**config.mk**
```make
export PLATFORM = asap7
export DESIGN_NAME = rv_iommu_reg_field
export DESIGN_NICKNAME = d
export VERILOG_FILES = /design/src/rtl/rv_iommu_field_pkg.sv /design/src/rtl/rv_iommu_reg_field_arb.sv /design/src/rtl/rv_iommu_reg_field.sv
export SDC_FILE = /design/constraint.sdc
export NUM_CORES = 1
export LEC_CHECK = 0
export BUFFER_PORTS_ARGS = -buffer_cell BUFx2_ASAP7_75t_R
export CORE_ASPECT_RATIO = 2
export CORE_MARGIN = 1
export CORE_UTILIZATION = 46
export CORNER = BC
export DETAILED_ROUTE_END_ITERATION = 10
export HOLD_SLACK_MARGIN = 3.0
export MAX_ROUTING_LAYER = M5
export PLACE_DENSITY_LB_ADDON = 0.1
export SYNTH_ARGS = -nofsm -noshare
export SYNTH_HDL_FRONTEND = slang
export SYNTH_HIERARCHICAL = 1
export SYNTH_MINIMUM_KEEP_SIZE = 0
export SYNTH_SLANG_ARGS = --single-unit
```
**constraint.sdc**
```tcl
# times in ps, capacitances in fF
create_clock -name clk_i -period 204 [get_ports clk_i]
set_clock_uncertainty 15 [all_clocks]
set_input_delay 40.8 -clock clk_i [delete_from_list [all_inputs] [get_ports clk_i]]
set_output_delay 40.8 -clock clk_i [all_outputs]
set_load 5 [all_outputs]
```
**src/rtl/rv_iommu_field_pkg.sv**
```systemverilog
// Shared types and helpers for IOMMU register fields: the SW access
// permission code and predicates derived from it.
package rv_iommu_field_pkg;

    typedef enum logic [2:0] {
        SwAccessRW  = 3'd0,
        SwAccessRO  = 3'd1,
        SwAccessWO  = 3'd2,
        SwAccessW1C = 3'd3,
        SwAccessW1S = 3'd4,
        SwAccessW0C = 3'd5,
        SwAccessRC  = 3'd6
    } sw_access_e;

    // Anything not listed is treated as read-only by the field logic.
    function automatic logic sw_writable(sw_access_e acc);
        case (acc)
            SwAccessRW, SwAccessWO, SwAccessW1C,
            SwAccessW1S, SwAccessW0C: return 1'b1;
            default:                  return 1'b0;
        endcase
    endfunction

    function automatic logic sw_readable(sw_access_e acc);
        return (acc != SwAccessWO);
    endfunction

    function automatic logic sw_legal(sw_access_e acc);
        case (acc)
            SwAccessRW, SwAccessRO, SwAccessWO, SwAccessW1C,
            SwAccessW1S, SwAccessW0C, SwAccessRC: return 1'b1;
            default:                              return 1'b0;
        endcase
    endfunction

endpackage

```
**src/rtl/rv_iommu_reg_field_arb.sv**
```systemverilog
// Combinational next-value and update-enable selection for one register
// field, merging a pre-qualified SW write with the HW update path.
module rv_iommu_reg_field_arb
    import rv_iommu_field_pkg::*;
#(
    parameter int         DATA_WIDTH = 32,
    parameter sw_access_e SWACCESS   = SwAccessRW
) (
    input  logic [DATA_WIDTH-1:0] q,
    input  logic                  sw_we,
    input  logic [DATA_WIDTH-1:0] wd,
    input  logic                  re,
    input  logic                  de,
    input  logic [DATA_WIDTH-1:0] d,
    output logic [DATA_WIDTH-1:0] ds,
    output logic                  wr_en
);

    localparam logic [DATA_WIDTH-1:0] ALL_ZERO = {DATA_WIDTH{1'b0}};
    localparam logic [DATA_WIDTH-1:0] ALL_ONE  = {DATA_WIDTH{1'b1}};

    logic [DATA_WIDTH-1:0] base;

    // Next value per access type; unknown codes fall back to read-only.
    always_comb begin
        base  = de ? d : q;
        ds    = base;
        wr_en = de;
        case (SWACCESS)
            SwAccessRW, SwAccessWO: begin
                if (sw_we) begin
                    ds = wd;
                end else begin
                    ds = base;
                end
                wr_en = sw_we | de;
            end
            SwAccessW1C: begin
                ds    = base & (sw_we ? ~wd : ALL_ONE);
                wr_en = sw_we | de;
            end
            SwAccessW1S: begin
                ds    = base | (sw_we ? wd : ALL_ZERO);
                wr_en = sw_we | de;
            end
            SwAccessW0C: begin
                ds    = base & (sw_we ? wd : ALL_ONE);
                wr_en = sw_we | de;
            end
            SwAccessRC: begin
                // Read-clear beats a coincident HW set; that HW value is dropped.
                ds    = re ? ALL_ZERO : base;
                wr_en = re | de;
            end
            default: begin
                ds    = base;
                wr_en = de;
            end
        endcase
    end

endmodule

```
**src/rtl/rv_iommu_reg_field.sv**
```systemverilog
// One SW/HW-shared IOMMU register field: storage flops, write-lock gating,
// write strobe and write-error pulse, and SW read-back.
module rv_iommu_reg_field
    import rv_iommu_field_pkg::*;
#(
    parameter int                    DATA_WIDTH = 32,
    parameter sw_access_e            SWACCESS   = SwAccessRW,
    parameter logic [DATA_WIDTH-1:0] RESVAL     = {DATA_WIDTH{1'b0}}
) (
    input  logic                  clk_i,
    input  logic                  rst_ni,
    input  logic                  we_i,
    input  logic [DATA_WIDTH-1:0] wd_i,
    input  logic                  re_i,
    input  logic                  lock_i,
    input  logic                  de_i,
    input  logic [DATA_WIDTH-1:0] d_i,
    output logic                  qe_o,
    output logic [DATA_WIDTH-1:0] q_o,
    output logic [DATA_WIDTH-1:0] ds_o,
    output logic [DATA_WIDTH-1:0] qs_o,
    output logic                  err_o
);

    localparam logic WRITABLE = sw_writable(SWACCESS);
    localparam logic READABLE = sw_readable(SWACCESS);

    if (!sw_legal(SWACCESS)) begin : g_bad_access
        $error("rv_iommu_reg_field: illegal SWACCESS code");
    end

    logic [DATA_WIDTH-1:0] q_r;
    logic                  qe_r;
    logic                  err_r;
    logic                  sw_we;
    logic                  sw_err;
    logic [DATA_WIDTH-1:0] ds;
    logic                  wr_en;

    assign sw_we  = we_i & ~lock_i & WRITABLE;
    assign sw_err = we_i & (lock_i | ~WRITABLE);

    rv_iommu_reg_field_arb #(
        .DATA_WIDTH (DATA_WIDTH),
        .SWACCESS   (SWACCESS)
    ) u_arb (
        .q     (q_r),
        .sw_we (sw_we),
        .wd    (wd_i),
        .re    (re_i),
        .de    (de_i),
        .d     (d_i),
        .ds    (ds),
        .wr_en (wr_en)
    );

    // Field storage plus the strobe/error pulses aligned with it.
    always_ff @(posedge clk_i or negedge rst_ni) begin
        if (!rst_ni) begin
            q_r   <= RESVAL;
            qe_r  <= 1'b0;
            err_r <= 1'b0;
        end else begin
            if (wr_en) begin
                q_r <= ds;
            end
            qe_r  <= sw_we;
            err_r <= sw_err;
        end
    end

    assign q_o   = q_r;
    assign qe_o  = qe_r;
    assign err_o = err_r;
    assign ds_o  = ds;
    assign qs_o  = READABLE ? q_r : {DATA_WIDTH{1'b0}};

endmodule

```
==> results of run 1 <==
[cell families (layout without fill, tap and decap cells)]
group                  count (synthesis)  after routing  share of synthesized area, %
other                                  1             34                         0.119
DFF                                   34             34                          35.1
buffers and inverters                 90            322                          17.2
and+or+nand+nor                       99             99                          23.6
AOI/OAI and AO/OA                     96             96                          24.0
[metrics by stage]
stage	hold WS [ps]	setup TNS [ps]	instance area (um2)	total power, W
after floorplan	8.90	0	38.2	0.000669
after global placement	37.7	-164	51.6	0.000814
after detailed placement	38.1	-169	51.6	0.000818
after CTS	3.31	-5.27	57.8	0.00111
after global routing	7.42	-129	60.4	0.00119
final	9.38	-16.5	60.4	0.00115
[registers in the layout (all words and copies together), names as in the netlist]
| register | cells |
|---|---|
| err_o | 1 |
| qe_o | 1 |
| q_o | 32 |
[critical path: cells and delay by family, from the launching register on]
kind / cells / cell delay (ps)
AOI/OAI and AO/OA: 2 / 36
DFF: 1 / 45
buffers and inverters: 2 / 29
[routing by layer]
layer	wire length (um)	vias to the layer above
M7	0	-
M6	0	0
M5	88	0
M4	103	88
M3	565	270
M2	333	1862
M1	-	1458
[cell type report]
class	instances	area (um2)	area share, %
multi-input cells	195	17.8	29.4
clock buffers	8	0.991	1.64
well taps	92	2.68	4.44
tie cells	34	1.49	2.46
inverters	39	1.85	3.07
repair buffers	275	22.7	37.6
flip-flops and latches	34	12.9	21.3
[worst paths after layout]
check                                      endpoint  depth (start not counted)
worst max-delay path                        ds_o[6]                          4
worst min-delay path                err_o$_DFF_PN0_                          3
worst max register to register   q_o[6]$_DFFE_PN0P_                          6
worst min register to register  q_o[31]$_DFFE_PN0P_                          2
max in group asynchronous       q_o[23]$_DFFE_PN0P_                          2
min in group asynchronous       q_o[13]$_DFFE_PN0P_                          2
[cell usage in the layout, fill, tap and decap left out]
cell type	instances
BUFx2	137
BUFx3	128
AO21x1	68
AND2x2	61
DFFASRHQNx1	34
TIEHIx1	34
NOR2x1	30
INVx1	29
AO21x2	26
BUFx6f	11
INVx2	10
AND2x4	5
BUFx4	5
NAND2x1	2
OA21x2	2
BUFx12	1
BUFx8	1
OR2x2	1
[power breakdown]
| group | internal, W | switching, W |
|---|---|---|
| Clock | 0.000120 | 0.0000842 |
| Sequential | 0.000240 | 0.0000227 |
| Combinational | 0.000339 | 0.000348 |
[cells in the mapped netlist]
master | instances | share of area [%]
AND2x2 | 66 | 16
AO21x1 | 68 | 16
AO21x2 | 26 | 7.2
BUFx12f | 4 | 2.9
BUFx2 | 38 | 7.5
BUFx3 | 9 | 2.1
DFFASRHQNx1 | 34 | 35
INVx1 | 39 | 4.6
NAND2x1 | 2 | 0.48
NOR2x1 | 30 | 7.1
OA21x2 | 2 | 0.56
OR2x2 | 1 | 0.24
TIEHIx1 | 1 | 0.12
[timing repair]
item,CTS,global route
setup endpoints to repair,32,32
hold endpoints to repair,1,1
setup buffers,49,22
gates resized for setup,42,15
pin swaps,0,5
gates cloned,1,2
hold buffers,2,1
==> reports/metrics.yaml, run 1 <==
outcome: "finished, violations left"
violations: "negative setup slack"
finalWorstSetupSlack_ps: -3.74
use_m3_pct: 23.9
htreeDepth: 2
die_width_um: 8.32
p_per_area_nw_per_um2: 19100
clk_pin_slew_ps: 16
ys_types: 13
start_util_pct: 47.2
slew_headroom_pct: 61.6
grt_first_pass_wirelength_um: 1630
pin_count: 168
syn_avg_cell_area_um2: 0.115
vias: 3678
start_kind: "register"
nFillCells: 439
wire_per_inst_um: 1.61
dp_slack_ps: -8.99
cts_made_buffers: 5
critical_path.max_fanout: 2
r2r_slack_ps: 47
ys_seq_area_share_pct: 35.1
synth_area_um2: 36.7
row_count: 46
die-height_um: 14.6
end_kind: "output pin"
synth-seq-cells: 34
slowest_delay_ps: 45
leakage_nw: 34.7
grt_usage_pct: 14.0
min_path_type: "in2reg"
clock_tree.root_cell: "BUFx4"
slew_viol_final: 0
path_cells: "INVx1 > AO21x1 > AO21x1 > BUFx3"
fin_util_pct: 77.6
rsz0062_at_grt: "yes"
post-place-cells: 592
port-buffer-count: 166
via_per_inst: 5.43
min_from: "we_i"
max_cap_violations: 0
worstSetupPathType: "reg2out"
finish.net_count: 654
fp.coreArea_um2: 77.8
firstDrtPassIters: 3
worst_ep_arrival_time_ps: 152
drt_iter0_markers: 39
clk_path_buf_depth: 2
ir_worst_vdd_mv: 4.78
dieArea_um2: 122
syn_inst: 320
use_m2_pct: 18.3
routabilityCongestion: 0.581
period_minus_slack_ps: 208
grtUsagem4_pct: 3.77
reg2reg_from: "q_o[6]$_DFFE_PN0P_"
hold_viol: 0
wl_um: 1090
crit_top_cell: "AO21x1"
grt-busiest-layer: "M3"
first_global_vias: 3740
crit_path_top_delay_cell: "DFFASRHQNx1"
gr-total-overflow: 0
area_growth_syn_to_layout_pct: 64.5
fmax_ghz: 4.81
stdcell_count: 677
clock_latency_ps: 41
grt_max_degree: 35
yosysWarnings: 33
ant_nets: 0
clkSinkCount: 34
worstMarginPinSlew_ps: 123
dp_hpwl_um: 800
worstPathRequired_ps: 148
drive_gt1_share_pct: 66.3
crit_start: "q_o[6]$_DFFE_PN0P_"
diodes: 0
post-route-period-util_pct: 102
setup_violations: 13
drcViolationCount: 0
tritoncts: "built"
Power figures use the tool's default switching activity.
==> run 2, diff against run 1 <==
--- a/config.mk
+++ b/config.mk
@@ -14,6 +14,7 @@
 export HOLD_SLACK_MARGIN = 3.0
 export MAX_ROUTING_LAYER = M5
 export PLACE_DENSITY_LB_ADDON = 0.1
+export SETUP_SLACK_MARGIN = 2.0
 export SYNTH_ARGS = -nofsm -noshare
 export SYNTH_HDL_FRONTEND = slang
 export SYNTH_HIERARCHICAL = 1
==> run 2 against run 1 <==
Compared with the run above:
- the run still ends with negative setup slack unresolved
- routed wire length grew 2.8%
- critical path depth grew 3
- clock-buffer cell count is the same
- global-route usage grew 0.23 points
- non-clock buffer count grew 9
- total power grew 2.1%
==> reports/metrics.yaml, run 2 (synthesis results as in run 1) <==
gr-total-overflow: 0  # unchanged
regToRegEndpoint: "q_o[16]$_DFFE_PN0P_"
dp_hpwl_um: 800  # unchanged
pwr-share-seq_pct: 22.3  # -0.5 points
drive_gt1_share_pct: 66.8  # +0.51 points
use_m3_pct: 24.5  # +0.59 points
start_kind: "input port"
comb_power_share_pct: 60.3  # +0.8 points
clock_latency_ps: 41  # about the same
p_total_w: 0.00118  # +2.1%
min_path_type: "in2reg"
largest_reg_flops: 32  # unchanged
outcome: "finished, violations left"
clock_tree.root_cell: "BUFx4"
via_per_inst: 5.40  # -0.53%
nFillCells: 399  # -9.1%
leakage_nw: 37.4  # +7.8%
dp_slack_ps: -8.99  # unchanged
swShare_pct: 39.2  # -0.21 points
pwr-share-clk_pct: 17.4  # -0.3 points
fp.coreArea_um2: 77.8  # unchanged
area_growth_syn_to_layout_pct: 70.7
wl_um: 1120  # +2.8%
grt-busiest-layer: "M3"
vias: 3707  # +0.79%
setup_violations: 11  # -2
clk_pin_slew_ps: 16  # about the same
htreeDepth: 2  # unchanged
crit_start: "lock_i"
reg2reg_depth: 6  # unchanged
drt_iter0_markers: 58  # +49%
slew_headroom_pct: 62.8  # +1.2 points
netSwitchingPower_w: 0.000462  # +1.6%
finish.net_count: 663  # +1.4%
pin_count: 168  # unchanged
first_global_vias: 3827  # +2.3%
worstPathRequired_ps: 148  # about the same
grt_first_pass_wirelength_um: 1660  # +1.6%
r2r_slack_ps: 49  # +2 ps
critical_path.max_fanout: 7  # +5
violations: "negative setup slack"
diodes: 0  # unchanged
end_kind: "output pin"
max_cap_violations: 0  # unchanged
ant_nets: 0  # unchanged
cts_made_buffers: 5  # unchanged
finalWorstSetupSlack_ps: -2.48  # +1.26 ps
use_m2_pct: 18.4  # +0.095 points
die_width_um: 8.32  # unchanged
worstSetupPathType: "in2out"
dieArea_um2: 122  # unchanged
drcViolationCount: 0  # unchanged
start_util_pct: 47.2  # unchanged
worstMarginPinSlew_ps: 119  # -3.91 ps
cp-endpoint: "ds_o[3]"
port-buffer-count: 166  # unchanged
post-route-period-util_pct: 101  # -0.62 points
die-height_um: 14.6  # unchanged
grtUsagem4_pct: 3.77  # unchanged
clk_path_buf_depth: 2  # unchanged
tritoncts: "built"
fin_util_pct: 80.6  # +3.0 points
p_int_w: 0.000716  # +2.4%
firstDrtPassIters: 4  # +1
worst_ep_arrival_time_ps: 151  # about the same
reg2reg_from: "q_o[16]$_DFFE_PN0P_"
mostFrequentLayoutCells: "134 x BUFx2, 134 x BUFx3, 68 x AO21x1"
fmax_ghz: 4.84  # +0.61%
row_count: 46  # unchanged
hold_viol: 0  # unchanged
wire_per_inst_um: 1.63  # +1.5%
slew_viol_final: 0  # unchanged
period_minus_slack_ps: 206  # -1.26 ps
routabilityCongestion: 0.581  # unchanged
rsz0062_at_grt: "yes"
clkSinkCount: 34  # unchanged
grt_max_degree: 35  # unchanged
grt_usage_pct: 14.2  # +0.23 points
p_per_area_nw_per_um2: 18800  # -1.7%
ir_worst_vdd_mv: 4.70  # -1.8%
run 2: cell count changes in the layout (fill, tap and decap cells not counted):
cell / delta
AND2x2: -14
AND2x4: +14
BUFx3: +6
BUFx12f: +3
BUFx2: -3
BUFx4f: +3
INVx2: -2
INVx3: +1
INVx4: +1
run 2: how the worst min path moves through the flow:
stage	from	to	slack (ps)	cells past startpoint
after floorplan	rst_ni	err_o$_DFF_PN0_	9	0
after global placement	q_o[28]$_DFFE_PN0P_	q_o[28]$_DFFE_PN0P_	38	2
after detailed placement	q_o[28]$_DFFE_PN0P_	q_o[28]$_DFFE_PN0P_	38	2
after CTS	rst_ni	q_o[13]$_DFFE_PN0P_	3	1
after global routing	we_i	err_o$_DFF_PN0_	7	3
final	we_i	err_o$_DFF_PN0_	9	3
run 2: power groups by stage:
| stage | Clock, W | Combinational [W] | Sequential, W |
|---|---|---|---|
| 4_1_cts | 0.000205 | 0.000660 | 0.000262 |
| 6_report | 0.000205 | 0.000710 | 0.000263 |
| 2_1_floorplan | 0 | 0.000402 | 0.000267 |
| 3_5_place_dp | 0 | 0.000548 | 0.000270 |
| 5_1_grt | 0.000214 | 0.000732 | 0.000265 |
| 3_3_place_gp | 0 | 0.000545 | 0.000270 |
run 2: through the flow:
step                      instance area (um2)  instances  hold slack, ps  setup TNS (ps)
final                                    62.7        686            9.35           -12.0
after global routing                     62.7        686            7.20            -124
after CTS                                58.6        660            3.31           -6.18
after detailed placement                 51.6        592            38.1            -169
after global placement                   51.6        592            37.7            -164
after floorplan                          38.2        353            8.90               0
run 2: cell type report:
cell class / instances / area (um2) / area share, %
Inverter: 39 / 1.90 / 3.02
Sequential cell: 34 / 12.9 / 20.6
Tie cell: 34 / 1.49 / 2.37
Timing Repair Buffer: 284 / 24.2 / 38.5
Multi-Input combinational cell: 195 / 18.6 / 29.6
Clock buffer: 8 / 0.991 / 1.58
Tap cell: 92 / 2.68 / 4.28
run 2: repair_timing:
| item | 4_1_cts | 5_1_grt |
|---|---|---|
| endpoints found under the setup margin | 32 | 32 |
| setup buffers | 57 | 21 |
| gates resized for setup | 46 | 44 |
| endpoints found under the hold margin | 1 | 1 |
| gates cloned | 1 | 4 |
| hold buffers | 2 | 1 |
| pin swaps | 3 | 22 |
run 2: layer usage:
metal / up-vias / wire [um]
M7: - / 0
M3: 265 / 587
M6: 0 / 0
M2: 1877 / 336
M1: 1476 / -
M4: 89 / 104
M5: 0 / 93
run 2: critical path, cell delays in order:
cell     delay, ps
BUFx12f          9
INVx3            4
AND2x4          20
BUFx6f          19
AND2x4          16
AO21x1          18
BUFx3           18
